[src/rtl/logic_op_sequencer_if.sv]
// logic_op_sequencer_if: command, row stream, status and logical-unit signals of the sequencer
interface logic_op_sequencer_if #(
    parameter int CNT_W = 8
);
    logic             cmd_valid;
    logic             cmd_ready;
    logic [2:0]       cmd_op;
    logic [31:0]      cmd_const;
    logic             row_in_valid;
    logic             row_in_ready;
    logic [31:0]      row_in_data;
    logic             row_out_valid;
    logic             row_out_ready;
    logic [31:0]      row_out_data;
    logic             row_out_last;
    logic             busy;
    logic             err_timeout;
    logic             lu_clear;
    logic [CNT_W-1:0] lu_lines_count;
    logic [255:0]     lu_matrix_a;
    logic [255:0]     lu_matrix_b;
    logic [31:0]      lu_constant;
    logic [7:0]       lu_op_sel;
    logic             lu_ready;
    logic [255:0]     lu_result;

    modport slave (
        input  cmd_valid, cmd_op, cmd_const, row_in_valid, row_in_data, row_out_ready, lu_ready, lu_result,
        output cmd_ready, row_in_ready, row_out_valid, row_out_data, row_out_last, busy, err_timeout,
               lu_clear, lu_lines_count, lu_matrix_a, lu_matrix_b, lu_constant, lu_op_sel
    );

    modport master (
        output cmd_valid, cmd_op, cmd_const, row_in_valid, row_in_data, row_out_ready, lu_ready, lu_result,
        input  cmd_ready, row_in_ready, row_out_valid, row_out_data, row_out_last, busy, err_timeout,
               lu_clear, lu_lines_count, lu_matrix_a, lu_matrix_b, lu_constant, lu_op_sel
    );
endinterface

[src/rtl/logic_op_sequencer.sv]
// logic_op_sequencer: loads operand rows, runs the 8x32 matrix logical unit and drains its result as rows
module logic_op_sequencer #(
    parameter int TIMEOUT_CYCLES = 64,
    parameter int CNT_W = 8
) (
    input logic                clk,
    input logic                reset,
    logic_op_sequencer_if.slave bus
);
    localparam logic [2:0] IDLE   = 3'd0;
    localparam logic [2:0] LOAD_A = 3'd1;
    localparam logic [2:0] LOAD_B = 3'd2;
    localparam logic [2:0] EXEC   = 3'd3;
    localparam logic [2:0] DRAIN  = 3'd4;
    localparam logic [2:0] CLEAR  = 3'd5;

    logic [2:0]       state_q, state_d;
    logic [2:0]       op_q, op_d;
    logic [31:0]      const_q, const_d;
    logic [255:0]     a_q, a_d, b_q, b_d, res_q, res_d;
    logic [CNT_W-1:0] cnt_q, cnt_d, tmo_q, tmo_d;
    logic [2:0]       r_q, r_d;
    logic             err_q, err_d, clr_q, clr_d;
    logic             cmd_fire, in_fire, out_fire, two_op;

    assign cmd_fire           = bus.cmd_valid && bus.cmd_ready;
    assign in_fire            = bus.row_in_valid && bus.row_in_ready;
    assign out_fire           = bus.row_out_valid && bus.row_out_ready;
    assign two_op             = (op_q == 3'd5) || (op_q == 3'd7);
    assign bus.cmd_ready      = state_q == IDLE;
    assign bus.busy           = state_q != IDLE;
    assign bus.row_in_ready   = (state_q == LOAD_A) || (state_q == LOAD_B);
    assign bus.row_out_valid  = state_q == DRAIN;
    assign bus.row_out_last   = (state_q == DRAIN) && (r_q == 3'd7);
    assign bus.row_out_data   = res_q[{~r_q, 5'd0} +: 32];
    assign bus.err_timeout    = err_q;
    assign bus.lu_clear       = clr_q || (state_q == CLEAR);
    assign bus.lu_lines_count = cnt_q;
    assign bus.lu_matrix_a    = a_q;
    assign bus.lu_matrix_b    = b_q;
    assign bus.lu_constant    = const_q;
    assign bus.lu_op_sel      = (state_q == EXEC) ? (8'b1 << op_q) : 8'b0;

    // Next-state and datapath updates; row k lives at bits [(7-k)*32 +: 32], i.e. row 0 at the top
    always_comb begin
        state_d = state_q;
        op_d    = op_q;
        const_d = const_q;
        a_d     = a_q;
        b_d     = b_q;
        res_d   = res_q;
        cnt_d   = cnt_q;
        tmo_d   = tmo_q;
        r_d     = r_q;
        err_d   = err_q;
        clr_d   = 1'b0;
        case (state_q)
            IDLE: if (cmd_fire) begin
                op_d    = bus.cmd_op;
                const_d = bus.cmd_const;
                a_d     = '0;
                b_d     = '0;
                cnt_d   = '0;
                err_d   = 1'b0;
                clr_d   = 1'b1;
                state_d = LOAD_A;
            end
            LOAD_A: if (in_fire) begin
                a_d[{~cnt_q[2:0], 5'd0} +: 32] = bus.row_in_data;
                cnt_d = cnt_q + CNT_W'(1);
                tmo_d = '0;
                if (cnt_q == CNT_W'(7)) state_d = two_op ? LOAD_B : EXEC;
            end
            LOAD_B: if (in_fire) begin
                b_d[{~cnt_q[2:0], 5'd0} +: 32] = bus.row_in_data;
                cnt_d = cnt_q + CNT_W'(1);
                tmo_d = '0;
                if (cnt_q == CNT_W'(15)) state_d = EXEC;
            end
            EXEC: if (bus.lu_ready) begin
                res_d   = bus.lu_result;
                r_d     = 3'd0;
                state_d = DRAIN;
            end else if (tmo_q == CNT_W'(TIMEOUT_CYCLES - 1)) begin
                err_d   = 1'b1;
                state_d = CLEAR;
            end else begin
                tmo_d = tmo_q + CNT_W'(1);
            end
            DRAIN: if (out_fire) begin
                r_d = r_q + 3'd1;
                if (r_q == 3'd7) state_d = CLEAR;
            end
            CLEAR: begin
                cnt_d   = '0;
                state_d = IDLE;
            end
            default: state_d = IDLE;
        endcase
    end

    // State registers with asynchronous abort to an all-zero IDLE
    always_ff @(posedge clk or posedge reset) begin
        if (reset) begin
            state_q <= IDLE;
            op_q    <= '0;
            const_q <= '0;
            a_q     <= '0;
            b_q     <= '0;
            res_q   <= '0;
            cnt_q   <= '0;
            tmo_q   <= '0;
            r_q     <= '0;
            err_q   <= 1'b0;
            clr_q   <= 1'b0;
        end else begin
            state_q <= state_d;
            op_q    <= op_d;
            const_q <= const_d;
            a_q     <= a_d;
            b_q     <= b_d;
            res_q   <= res_d;
            cnt_q   <= cnt_d;
            tmo_q   <= tmo_d;
            r_q     <= r_d;
            err_q   <= err_d;
            clr_q   <= clr_d;
        end
    end
endmodule

[src/flat_wrapper.sv]
// flat-port wrapper written by rule: the top's interface ports become plain ports
module logic_op_sequencer_flat 
#(
    parameter int TIMEOUT_CYCLES = 64,
    parameter int CNT_W = 8
)
  (clk, reset, bus_cmd_valid, bus_cmd_op, bus_cmd_const, bus_row_in_valid, bus_row_in_data, bus_row_out_ready, bus_lu_ready, bus_lu_result, bus_cmd_ready, bus_row_in_ready, bus_row_out_valid, bus_row_out_data, bus_row_out_last, bus_busy, bus_err_timeout, bus_lu_clear, bus_lu_lines_count, bus_lu_matrix_a, bus_lu_matrix_b, bus_lu_constant, bus_lu_op_sel);
  logic_op_sequencer_if #(.CNT_W(CNT_W)) bus_i ();
  input logic clk;
  input logic reset;
  input wire logic [$bits(bus_i.cmd_valid)-1:0] bus_cmd_valid;
  input wire logic [$bits(bus_i.cmd_op)-1:0] bus_cmd_op;
  input wire logic [$bits(bus_i.cmd_const)-1:0] bus_cmd_const;
  input wire logic [$bits(bus_i.row_in_valid)-1:0] bus_row_in_valid;
  input wire logic [$bits(bus_i.row_in_data)-1:0] bus_row_in_data;
  input wire logic [$bits(bus_i.row_out_ready)-1:0] bus_row_out_ready;
  input wire logic [$bits(bus_i.lu_ready)-1:0] bus_lu_ready;
  input wire logic [$bits(bus_i.lu_result)-1:0] bus_lu_result;
  output wire logic [$bits(bus_i.cmd_ready)-1:0] bus_cmd_ready;
  output wire logic [$bits(bus_i.row_in_ready)-1:0] bus_row_in_ready;
  output wire logic [$bits(bus_i.row_out_valid)-1:0] bus_row_out_valid;
  output wire logic [$bits(bus_i.row_out_data)-1:0] bus_row_out_data;
  output wire logic [$bits(bus_i.row_out_last)-1:0] bus_row_out_last;
  output wire logic [$bits(bus_i.busy)-1:0] bus_busy;
  output wire logic [$bits(bus_i.err_timeout)-1:0] bus_err_timeout;
  output wire logic [$bits(bus_i.lu_clear)-1:0] bus_lu_clear;
  output wire logic [$bits(bus_i.lu_lines_count)-1:0] bus_lu_lines_count;
  output wire logic [$bits(bus_i.lu_matrix_a)-1:0] bus_lu_matrix_a;
  output wire logic [$bits(bus_i.lu_matrix_b)-1:0] bus_lu_matrix_b;
  output wire logic [$bits(bus_i.lu_constant)-1:0] bus_lu_constant;
  output wire logic [$bits(bus_i.lu_op_sel)-1:0] bus_lu_op_sel;
  assign bus_i.cmd_valid = bus_cmd_valid;
  assign bus_i.cmd_op = bus_cmd_op;
  assign bus_i.cmd_const = bus_cmd_const;
  assign bus_i.row_in_valid = bus_row_in_valid;
  assign bus_i.row_in_data = bus_row_in_data;
  assign bus_i.row_out_ready = bus_row_out_ready;
  assign bus_i.lu_ready = bus_lu_ready;
  assign bus_i.lu_result = bus_lu_result;
  assign bus_cmd_ready = bus_i.cmd_ready;
  assign bus_row_in_ready = bus_i.row_in_ready;
  assign bus_row_out_valid = bus_i.row_out_valid;
  assign bus_row_out_data = bus_i.row_out_data;
  assign bus_row_out_last = bus_i.row_out_last;
  assign bus_busy = bus_i.busy;
  assign bus_err_timeout = bus_i.err_timeout;
  assign bus_lu_clear = bus_i.lu_clear;
  assign bus_lu_lines_count = bus_i.lu_lines_count;
  assign bus_lu_matrix_a = bus_i.lu_matrix_a;
  assign bus_lu_matrix_b = bus_i.lu_matrix_b;
  assign bus_lu_constant = bus_i.lu_constant;
  assign bus_lu_op_sel = bus_i.lu_op_sel;
  logic_op_sequencer #(.TIMEOUT_CYCLES(TIMEOUT_CYCLES), .CNT_W(CNT_W)) u_core (.clk(clk), .reset(reset), .bus(bus_i));
endmodule
[config.mk]
export PLATFORM = ihp-sg13g2
export DESIGN_NAME = logic_op_sequencer_flat
export DESIGN_NICKNAME = d
export VERILOG_FILES = /design/src/rtl/logic_op_sequencer_if.sv /design/src/rtl/logic_op_sequencer.sv /design/src/flat_wrapper.sv
export SDC_FILE = /design/constraint.sdc
export NUM_CORES = 1
export LEC_CHECK = 0
export CORE_UTILIZATION = 40
export DETAILED_ROUTE_END_ITERATION = 10
export DONT_BUFFER_PORTS = 1
export MAX_ROUTING_LAYER = Metal4
export PLACE_DENSITY_LB_ADDON = 0.3
export REMOVE_ABC_BUFFERS = 1
export SYNTH_ARGS = -nofsm -noshare
export SYNTH_HDL_FRONTEND = slang
export SYNTH_SLANG_ARGS = --single-unit
[constraint.sdc]
create_clock -name clk -period 15.49 [get_ports clk]
set_clock_uncertainty 0.1 [all_clocks]
set_input_delay 0 -clock clk [delete_from_list [all_inputs] [get_ports clk]]
set_output_delay 0 -clock clk [all_outputs]
set_load 0.1 [all_outputs]
==> flow_metrics.py, run 1 <==
metrics = {
    "die": {
        "io_pins": 928,
        "initial_core_util_pct": 40.3,
        "die_y_um": 434,
        "rows": 105,
        "die_w_um": 434,
        "core_area_mm2": 0.158,
        "num_tap_cells": 0,
        "die-area_mm2": 0.189,
    },
    "logic_synthesis": {
        "synthFlopType": "dfrbpq_1",
        "synth_top_area_share_pct": 63.5,
        "synth_largest_area_cell": "dfrbpq_1",
        "synth_area_leaders": "dfrbpq_1 (64%), mux2_1 (9.3%), a22oi_1 (8.8%)",
        "syn_area_mm2": 0.0638,
        "synth-seq-area-share_pct": 63.5,
        "ys_seq_elements": 827,
        "netlist_instances": 2742,
        "ys_types": 38,
        "avgSynthCellArea_um2": 23.3,
        "yosys_warnings": 1,
    },
    "global_routing": {
        "grt_use_total_pct": 16.6,
        "antenna_found_initial": 2,
        "grt_pass1_wl_um": 252000,
        "grt_overflow_total": 0,
        "grt_max_degree": 17,
        "grt_pass1_vias": 25600,
    },
    "power": {
        "power_density_mw_per_mm2": 114,
        "p_int_mw": 5.87,
        "sequentialPowerShare_pct": 58.4,
        "power_leakage_nw": 5750,
        "p_clk_share_pct": 21.2,
        "power_frac_comb_pct": 20.4,
        "swShare_pct": 33.7,
        "power_switching_mw": 2.99,
        "irDropWorstVdd_mv": 2.01,
    },
    "setup_path": {
        "startpoint_type": "register",
        "crit_family": "buffers and inverters",
        "cp.arrival_ns": 3.31,
        "cp.depth": 7,
        "r2r_end": "u_core.bus.lu_constant[26]",
        "crit_fanout": 8,
        "path_cells": "buf_1 -> buf_1 -> buf_1 -> buf_1 -> buf_1 -> mux4_1 -> mux2_1",
        "crit_buf_inv": 5,
        "critPathRequiredTime_ns": 15.39,
        "r2r.worst_path.cells": 10,
        "cp-end-kind": "output pin",
        "rrSetupSlack_ns": 12.31,
        "crit_path_frequent_cell": "buf_1",
        "cpPeakStageDelay_ns": 0.50,
        "crit_type": "reg -> out",
        "cp_slowest_cell": "buf_1",
        "r2r_start": "u_core.state_q[0]",
    },
    "sta": {
        "hold_viol": 0,
        "max_freq_mhz": 293,
        "slew_violations": 0,
        "period_share_pct": 22.0,
        "rsz0062_at_grt": "false",
        "relSlewSlack_pct": 23.8,
        "min_period_ns": 3.41,
        "tns_ns": 0,
        "setup_viol": 0,
        "tightest_slew_ns": 1.91,
        "drv_fanout": 1,
    },
    "layout": {
        "area_growth_pct": 21.9,
        "stdcell_count": 3592,
        "fin_util_pct": 49.1,
        "layout-drive-gt1-share_pct": 4.10,
        "finalNetCount": 3907,
    },
    "clock_network": {
        "cts_setup_buffers": 0,
        "cts.clk_slew.worst_paths_ns": 0.03,
        "cts_tree": "built",
        "cts_hold_buf": 490,
        "clk_latency_ns": 0.38,
        "clock_sink_count": 827,
        "numCtsBuffers": 121,
        "cts-htree-levels": 4,
        "cts_resized": 0,
        "clock-root-buffer": "buf_16",
        "cts_buffer_depth": 3,
    },
    "detailed_routing": {
        "wl_per_cell_um": 54.4,
        "drtPass1Iterations": 5,
        "route.detailed.drc": 0,
        "ant_nets": 0,
        "vias": 26300,
        "drt_iter0_drc": 2537,
        "drt_wl_total_um": 195000,
        "viasPerCell": 7.31,
    },
    "hold_path": {
        "hp-start": "bus_lu_result[27]",
        "hp-class": "in -> reg",
        "hold_depth": 2,
        "hold_end": "u_core.res_q[27]",
    },
    "place": {
        "port_buffers": 0,
        "place.gp.congestion": 0.811,
        "place_inst": 2800,
        "place_hpwl_um": 134000,
    },
    "run_status": {
        "outcome": "finished with violations",
        "violations": "fanout limit",
    },
    "flow_run": {
        "drv_cap": 0,
    },
}
-- worst register-to-register path, delay by kind of cell, from the launching register on --
kind | cells | stage delay, ns
flip-flops | 1 | 0.21
buffers and inverters | 7 | 1.57
multiplexers | 1 | 0.16
AND/OR/NAND/NOR | 2 | 1.03
-- routing by layer --
metal	part of all wire [%]	up-vias	track usage (%)	routed length, µm
Metal1	-	11800	-	-
Metal2	48	13400	27.8	93200
Metal3	46	1089	20.9	90900
Metal4	5.8	0	0.197	11300
Metal5	0	-	-	0
-- area by class of cell --
cell class,count,area (µm²)
inverter,530,2900
timing repair buffer,1004,12600
fill,8167,80600
antenna,7,38.1
clock buffer,130,5900
multi-input combinational,1094,15700
sequential,827,40500
-- sequential cells by signal, summed over array words and instances, names as in the netlist, 3 cells and up --
signal,count
u_core.state_q,3
u_core.bus.lu_matrix_a,256
u_core.bus.lu_constant,32
u_core.r_q,3
u_core.bus.lu_lines_count,8
u_core.res_q,256
u_core.tmo_q,8
u_core.bus.lu_matrix_b,256
u_core.op_q,3
-- cell usage after synthesis, types with 2 or more instances --
cell type,count
nand2_1,27
mux2_1,327
buf_2,98
a21oi_1,8
nor2b_2,3
nand2b_1,7
a21o_1,7
nand4_1,5
nand2_2,2
inv_1,525
and2_1,7
inv_2,4
nor4_1,3
nor3_2,2
buf_4,63
buf_8,99
o21ai_1,40
nor2_1,28
and3_1,4
nor2_2,3
mux4_1,64
dfrbpq_1,827
buf_16,7
nor2b_1,6
or4_1,2
buf_1,24
nor3_1,11
and4_1,2
a22oi_1,516
nand3_1,13
-- worst max-delay path by stage --
stage / slack (ns) / start / to
global placement: 12.67 / u_core.r_q[2] / bus_row_out_data[6]
floorplan: 1.33 / reset / u_core.bus.err_timeout
global route: 11.87 / u_core.r_q[2] / bus_row_out_data[17]
CTS: 12.27 / u_core.r_q[2] / bus_row_out_data[6]
detailed placement: 12.67 / u_core.r_q[2] / bus_row_out_data[6]
finish: 12.08 / u_core.r_q[2] / bus_row_out_data[17]
-- cell families after synthesis --
logic type / Yosys count / share of synthesized area [%]
flip-flops: 827 / 63.5
buffers and inverters: 821 / 11.8
AO/OA/AOI/OAI: 572 / 9.63
multiplexers: 391 / 13.1
AND/OR/NAND/NOR: 130 / 1.87
XOR/XNOR: 1 / 0.0228
-- metrics by stage --
step	hold WS [ns]	cell area [µm²]	setup slack (ns)	power, mW
after floorplan	0.00506	59100	1.33	6.35
after global placement	0.0250	61700	12.67	6.50
after detailed placement	0.0292	61700	12.67	6.55
after CTS	0.000201	75600	12.27	8.72
after global routing	-0.0304	77700	11.87	9.08
final	0.0670	77700	12.08	8.86
-- placed cells by master (no fill, tap or decap), drive strengths merged --
cell type / instances
and2: 7
xor2: 1
inv: 530
a221oi: 1
or4: 2
buf: 543
nand4: 5
nand2: 29
and3: 4
a21o: 7
nand3: 13
nor3: 13
a22oi: 516
nand2b: 8
or2: 1
dfrbpq: 827
mux2: 327
dlygate4sd3: 591
nor2: 31
and4: 2
or3: 1
o21ai: 40
antennanp: 7
nor2b: 9
a21oi: 8
nand3b: 1
nor4: 4
mux4: 64
-- power groups by stage --
| stage | Combinational, mW | Sequential, mW | Clock [mW] |
|---|---|---|---|
| 2_1_floorplan | 1.18 | 5.17 | 0 |
| 3_3_place_gp | 1.36 | 5.15 | 0 |
| 3_5_place_dp | 1.39 | 5.16 | 0 |
| 4_1_cts | 1.72 | 5.14 | 1.86 |
| 5_1_grt | 1.92 | 5.21 | 1.95 |
| 6_report | 1.81 | 5.18 | 1.88 |
No activity file was read; power rests on OpenSTA's default activity.
==> run 2: changes to the inputs <==
- ABC_AREA: default -> 1
- clock period: 15.49 -> 3.1 ns (I/O delays scaled with it)
==> run 2 against run 1 <==
Effect of this change:
- the flow still finishes with violations (fanout limit)
- first-iteration DRC count decreased by 22%
- final area increased by 8.4%
- die area increased by 5.6%
- setup slack got worse by 12 ns
- hold slack improved by 0.043 ns
- via count increased by 16%
- flip-flop and latch count unchanged
- synthesized cell count increased by 28%
- critical endpoint is now u_core.bus.lu_constant[2]
- largest cell class unchanged
- largest power group unchanged
==> flow_metrics.py, run 2 <==
metrics = {
    "clock_network": {
        "cts_buffer_depth": 3,
        "cts_tree": "built",
        "cts_setup_buffers": 0,
        "numCtsBuffers": 121,
        "clock-root-buffer": "buf_16",
        "cts.clk_slew.worst_paths_ns": 0.03,
        "cts-htree-levels": 4,
        "clock_sink_count": 827,
        "clk_latency_ns": 0.37,
    },
    "layout": {
        "finalNetCount": 4819,
        "layout-drive-gt1-share_pct": 5.40,
        "layout_commonest_cell": "dfrbpq_1",
        "area_growth_pct": 24.6,
        "stdcell_count": 4498,
        "layout_common_cells": "dfrbpq_1 (827), dlygate4sd3_1 (627), buf_1 (527)",
    },
    "detailed_routing": {
        "drt_wl_total_um": 206000,
        "wl_per_cell_um": 45.8,
        "drtPass1Iterations": 5,
        "viasPerCell": 6.80,
        "vias": 30600,
        "ant_nets": 0,
        "drt_iter0_drc": 1982,
        "route.detailed.drc": 0,
    },
    "global_routing": {
        "use_metal3_pct": 23.0,
        "grt_pass1_wl_um": 288000,
        "antenna_found_initial": 3,
        "grtUsagemetal4_pct": 0.290,
        "grt_use_total_pct": 17.9,
        "grt_max_degree": 17,
        "grt_overflow_total": 0,
        "use_metal2_pct": 29.1,
        "grt_pass1_vias": 31900,
        "gr-max-usage-layer": "Metal2",
    },
    "power": {
        "power_leakage_nw": 5940,
        "irDropWorstVdd_mv": 18.7,
        "p_total_mw": 45.5,
        "power_density_mw_per_mm2": 540,
    },
    "logic_synthesis": {
        "yosys-top-cells-count": "dfrbpq_1 (827), o21ai_1 (426), nand2_1 (346)",
        "netlist_instances": 3503,
        "ys_seq_elements": 827,
        "ys_types": 31,
        "synth-seq-area-share_pct": 59.9,
        "synth.most_common_cell": "dfrbpq_1",
        "synth_largest_area_cell": "dfrbpq_1",
        "avgSynthCellArea_um2": 19.3,
        "syn_area_mm2": 0.0676,
        "yosys_warnings": 1,
        "synth_top_area_share_pct": 59.9,
        "synth_area_leaders": "dfrbpq_1 (60%), mux2_1 (6.9%), o21ai_1 (5.7%)",
        "synthFlopType": "dfrbpq_1",
    },
    "sta": {
        "period_share_pct": 87.1,
        "tightest_slew_ns": 0.932,
        "max_freq_mhz": 371,
        "hold_viol": 0,
        "fin_hold_ws_ns": 0.110,
        "drv_fanout": 1,
        "relSlewSlack_pct": 62.8,
        "slew_violations": 0,
        "setup_viol": 0,
        "tns_ns": 0,
        "rsz0062_at_grt": "false",
        "min_period_ns": 2.70,
    },
    "place": {
        "place_inst": 3740,
        "place.gp.congestion": 0.790,
        "place_hpwl_um": 153000,
        "port_buffers": 0,
    },
    "setup_path": {
        "startpoint": "u_core.state_q[1]",
        "r2r_start": "u_core.state_q[1]",
        "cpPeakStageDelay_ns": 0.40,
        "crit_type": "reg -> reg",
        "critPathRequiredTime_ns": 3.24,
        "crit_path_frequent_cell": "buf_1",
        "r2r.worst_path.cells": 9,
        "startpoint_type": "register",
        "endpoint": "u_core.bus.lu_constant[2]",
        "path_cells": "nor2_2 -> nand2_2 -> nor2_2 -> buf_1 -> buf_1 -> buf_1 -> buf_1 -> mux2_1 -> dlygate4sd3_1",
        "cp_slowest_cell": "dlygate4sd3_1",
        "rrSetupSlack_ns": 0.40,
        "cp-end-kind": "register",
        "cp.arrival_ns": 2.84,
        "crit_fanout": 8,
        "r2r_end": "u_core.bus.lu_constant[2]",
    },
    "hold_path": {
        "hp-class": "in -> reg",
    },
    "die": {
        "io_pins": 928,
        "initial_core_util_pct": 40.3,
        "core_area_mm2": 0.168,
        "die_y_um": 446,
        "rows": 108,
        "num_tap_cells": 0,
        "die-area_mm2": 0.199,
        "die_w_um": 446,
    },
    "run_status": {
        "outcome": "finished with violations",
        "violations": "fanout limit",
    },
    "flow_run": {
        "drv_cap": 0,
    },
}
==> run 2: cell types whose count changed after synthesis, moves of 178 or more <==
cell     change
a22oi_1    -514
inv_1      -294
nand2_1    +319
o21ai_1    +386
nor2_1     +178
nor3_1     +182
a21o_1     +268
==> run 2: how the worst min path moves through the flow <==
stage               cells past startpoint           startpoint                     endpoint
floorplan                               2        bus_cmd_op[0]               u_core.op_q[0]
global placement                        2  bus_row_in_data[16]  u_core.bus.lu_matrix_b[208]
detailed placement                      2        bus_cmd_op[1]               u_core.op_q[1]
CTS                                     3  bus_row_in_data[17]  u_core.bus.lu_matrix_b[209]
global route                            3   bus_row_in_data[3]  u_core.bus.lu_matrix_b[195]
finish                                  3  bus_row_in_data[20]  u_core.bus.lu_matrix_b[212]
==> run 2: timing repair <==
| item | CTS | global route |
|---|---|---|
| hold buffers | 627 | 0 |
| endpoints found under the setup margin | 0 | 0 |
| resized for setup | 0 | 0 |
| endpoints found under the hold margin | 708 | 0 |
==> run 2: final cells by class <==
cell class              count  area [µm²]
flip-flops and latches    827       40500
inverters                 251        1450
clock buffers             130        5900
diodes                      1        5.44
fillers                  8813       83500
multi-input cells        2103       22000
repair buffers           1186       14400
==> run 2: cells by family after synthesis <==
family,Yosys count,synth area share (%)
simple gates,996,12.7
compound gates,848,12.9
flops,827,59.9
buf+inv,573,7.60
mux,256,6.87
xor+xnor,3,0.0644
==> run 2: worst max-delay path, delay by kind of cell, from the launching register on <==
family                 cells  cell delay, ns
buffers and inverters      5            1.39
and+or+nand+nor            3            0.64
DFF                        1            0.23
muxes                      1            0.22
==> run 2: metal layers <==
layer	wire [µm]	vias to the layer above
Metal5	0	-
Metal2	98400	15200
Metal4	5690	0
Metal1	-	14500
Metal3	102000	838
==> run 2: through the flow <==
step | cell area (µm²) | util [%] | setup slack [ns]
finish | 84300 | 50.2 | 0.401
global route | 84300 | 50.2 | 0.280
CTS | 84200 | 50.2 | 0.462
detailed placement | 68100 | 40.6 | 0.590
global placement | 68100 | 40.6 | 0.656
floorplan | 63900 | - | -11.06
==> run 2: where the power goes <==
part	switching, mW	internal (mW)
clock network	3.29	6.08
logic	7.17	4.71
registers	5.80	18.4
==> run 3: changes to the inputs <==
- CTS_BUF_LIST: default -> sg13g2_buf_8
- clock period: 3.1 -> 2.4 ns (I/O delays scaled with it)
==> run 3 against run 2 <==
Effect of this change:
- critical path type unchanged
- first-iteration DRC count rose by 4.2%
- the flow still finishes with violations (fanout limit)
- via count rose by 0.32%
- flip-flop and latch count did not move
- power rose by 21%
==> flow_metrics.py, run 3 (synthesized netlist as in run 2, its figures left out) <==
metrics = {
    "setup_path": {
        "cp.arrival_ns": 2.44,
        "r2r_start": "u_core.state_q[1]",
        "cp-end-kind": "register",
        "crit_family": "buffers and inverters",
        "crit_type": "reg -> reg",
        "cpPeakStageDelay_ns": 0.40,
        "cp_slowest_cell": "dlygate4sd3_1",
        "path_cells": "nor2_2 -> nand2_2 -> nor2_2 -> buf_1 -> buf_1 -> buf_1 -> buf_1 -> mux2_1 -> dlygate4sd3_1",
        "crit_path_frequent_cell": "buf_1",
        "startpoint": "u_core.state_q[1]",
        "startpoint_type": "register",
        "crit_fanout": 8,
        "critPathRequiredTime_ns": 2.59,
        "crit_buf_inv": 5,
    },
    "global_routing": {
        "grt_pass1_vias": 31900,
        "grt_max_degree": 17,
        "grt_overflow_total": 0,
        "grt_pass1_wl_um": 286000,
        "grt_use_total_pct": 17.8,
        "antenna_found_initial": 7,
    },
    "clock_network": {
        "cts.clk_slew.worst_paths_ns": 0.04,
        "clock_sink_count": 827,
        "clock-root-buffer": "buf_8",
        "cts_tree": "built",
        "cts_setup_buffers": 0,
        "clk_latency_ns": 0.41,
        "numCtsBuffers": 121,
        "cts-htree-levels": 4,
        "cts_buffer_depth": 3,
    },
    "layout": {
        "layout_commonest_cell": "dfrbpq_1",
        "finalNetCount": 4882,
        "layout_common_cells": "dfrbpq_1 (827), dlygate4sd3_1 (624), buf_1 (522)",
        "layout-drive-gt1-share_pct": 6.90,
        "area_growth_pct": 21.7,
    },
    "detailed_routing": {
        "viasPerCell": 6.72,
        "drt_iter0_drc": 2066,
        "route.detailed.drc": 0,
        "ant_nets": 0,
        "wl_per_cell_um": 45.2,
        "vias": 30700,
        "drt_wl_total_um": 206000,
        "drtPass1Iterations": 5,
    },
    "run_status": {
        "violations": "fanout limit",
        "outcome": "finished with violations",
    },
    "sta": {
        "setup_viol": 0,
        "fin_hold_ws_ns": 0.0785,
        "fin_ws_ns": 0.149,
        "relSlewSlack_pct": 66.5,
        "hold_viol": 0,
        "min_period_ns": 2.25,
        "max_freq_mhz": 444,
        "drv_fanout": 1,
        "period_share_pct": 93.8,
        "tns_ns": 0,
        "slew_violations": 0,
        "rsz0062_at_grt": "false",
        "tightest_slew_ns": 0.840,
    },
    "die": {
        "core_area_mm2": 0.168,
        "die_y_um": 446,
        "rows": 108,
        "die_w_um": 446,
        "num_tap_cells": 0,
        "die-area_mm2": 0.199,
        "io_pins": 928,
        "initial_core_util_pct": 40.3,
    },
    "power": {
        "irDropWorstVdd_mv": 12.8,
        "p_total_mw": 55.0,
        "power_density_mw_per_mm2": 668,
        "power_leakage_nw": 5950,
    },
    "place": {
        "port_buffers": 0,
        "place_hpwl_um": 155000,
        "place.gp.congestion": 0.782,
        "place_ws_ns": 0.384,
    },
    "flow_run": {
        "drv_cap": 0,
    },
    "hold_path": {
        "hp-class": "in -> reg",
        "hp-start": "bus_row_in_data[3]",
    },
}
run 3: where the power goes:
group	total, mW	switching (mW)	internal [mW]
logic	16.3	9.44	6.82
clock network	7.52	3.57	3.95
registers	31.2	7.46	23.8
total	55.0	20.5	34.5
run 3: metrics by stage:
| stage | cell area (µm²) | cells | util (%) |
|---|---|---|---|
| 2_1_floorplan | 63900 | 3181 | - |
| 5_1_grt | 82400 | 4569 | 49.1 |
| 6_report | 82400 | 4569 | 49.1 |
| 3_5_place_dp | 69100 | 3806 | 41.2 |
| 3_3_place_gp | 69100 | 3806 | 41.2 |
| 4_1_cts | 82300 | 4561 | 49.1 |
run 3: repair_timing:
action                                 4_1_cts  5_1_grt
setup endpoints to repair                    0        2
hold buffers                               622        2
resized for setup                            0        1
endpoints found under the hold margin      762        2
run 3: path summary, 6_finish.rpt:
check	endpoint	depth (start not counted)	slack, ns
hold / removal	u_core.bus.lu_matrix_b[195]	3	0.08
hold reg to reg	u_core.res_q[215]	2	0.19
min in group asynchronous	u_core.res_q[199]	3	0.45
setup / recovery	u_core.bus.lu_constant[25]	9	0.15
setup reg to reg	u_core.bus.lu_constant[25]	9	0.15
max in group asynchronous	u_core.res_q[98]	6	0.96
run 3: worst register-to-register path, stage by stage, from the launching register on:
cell and delay (ns):
dfrbpq_1 0.24, nor2_2 0.10, nand2_2 0.06, nor2_2 0.07
buf_1 0.23, buf_1 0.23, buf_1 0.25, buf_1 0.24
mux2_1 0.20, dlygate4sd3_1 0.40
run 3: layer usage:
metal   part of all wire, %  vias to the layer above  track usage (%)  routed length, µm
Metal5                    0                        -                -                  0
Metal1                    -                    14700                -                  -
Metal2                   47                    15200             28.9              97900
Metal3                   50                      811             23.0             103000
Metal4                  2.8                        0            0.252               5820
run 3: final cells by class:
class	count	area, µm²
antenna	6	32.7
timing repair buffer	1249	15300
inverter	251	1450
clock buffer	129	3040
clock inverter	4	23.6
sequential	827	40500
fill	9127	85400
multi-input combinational	2103	22000
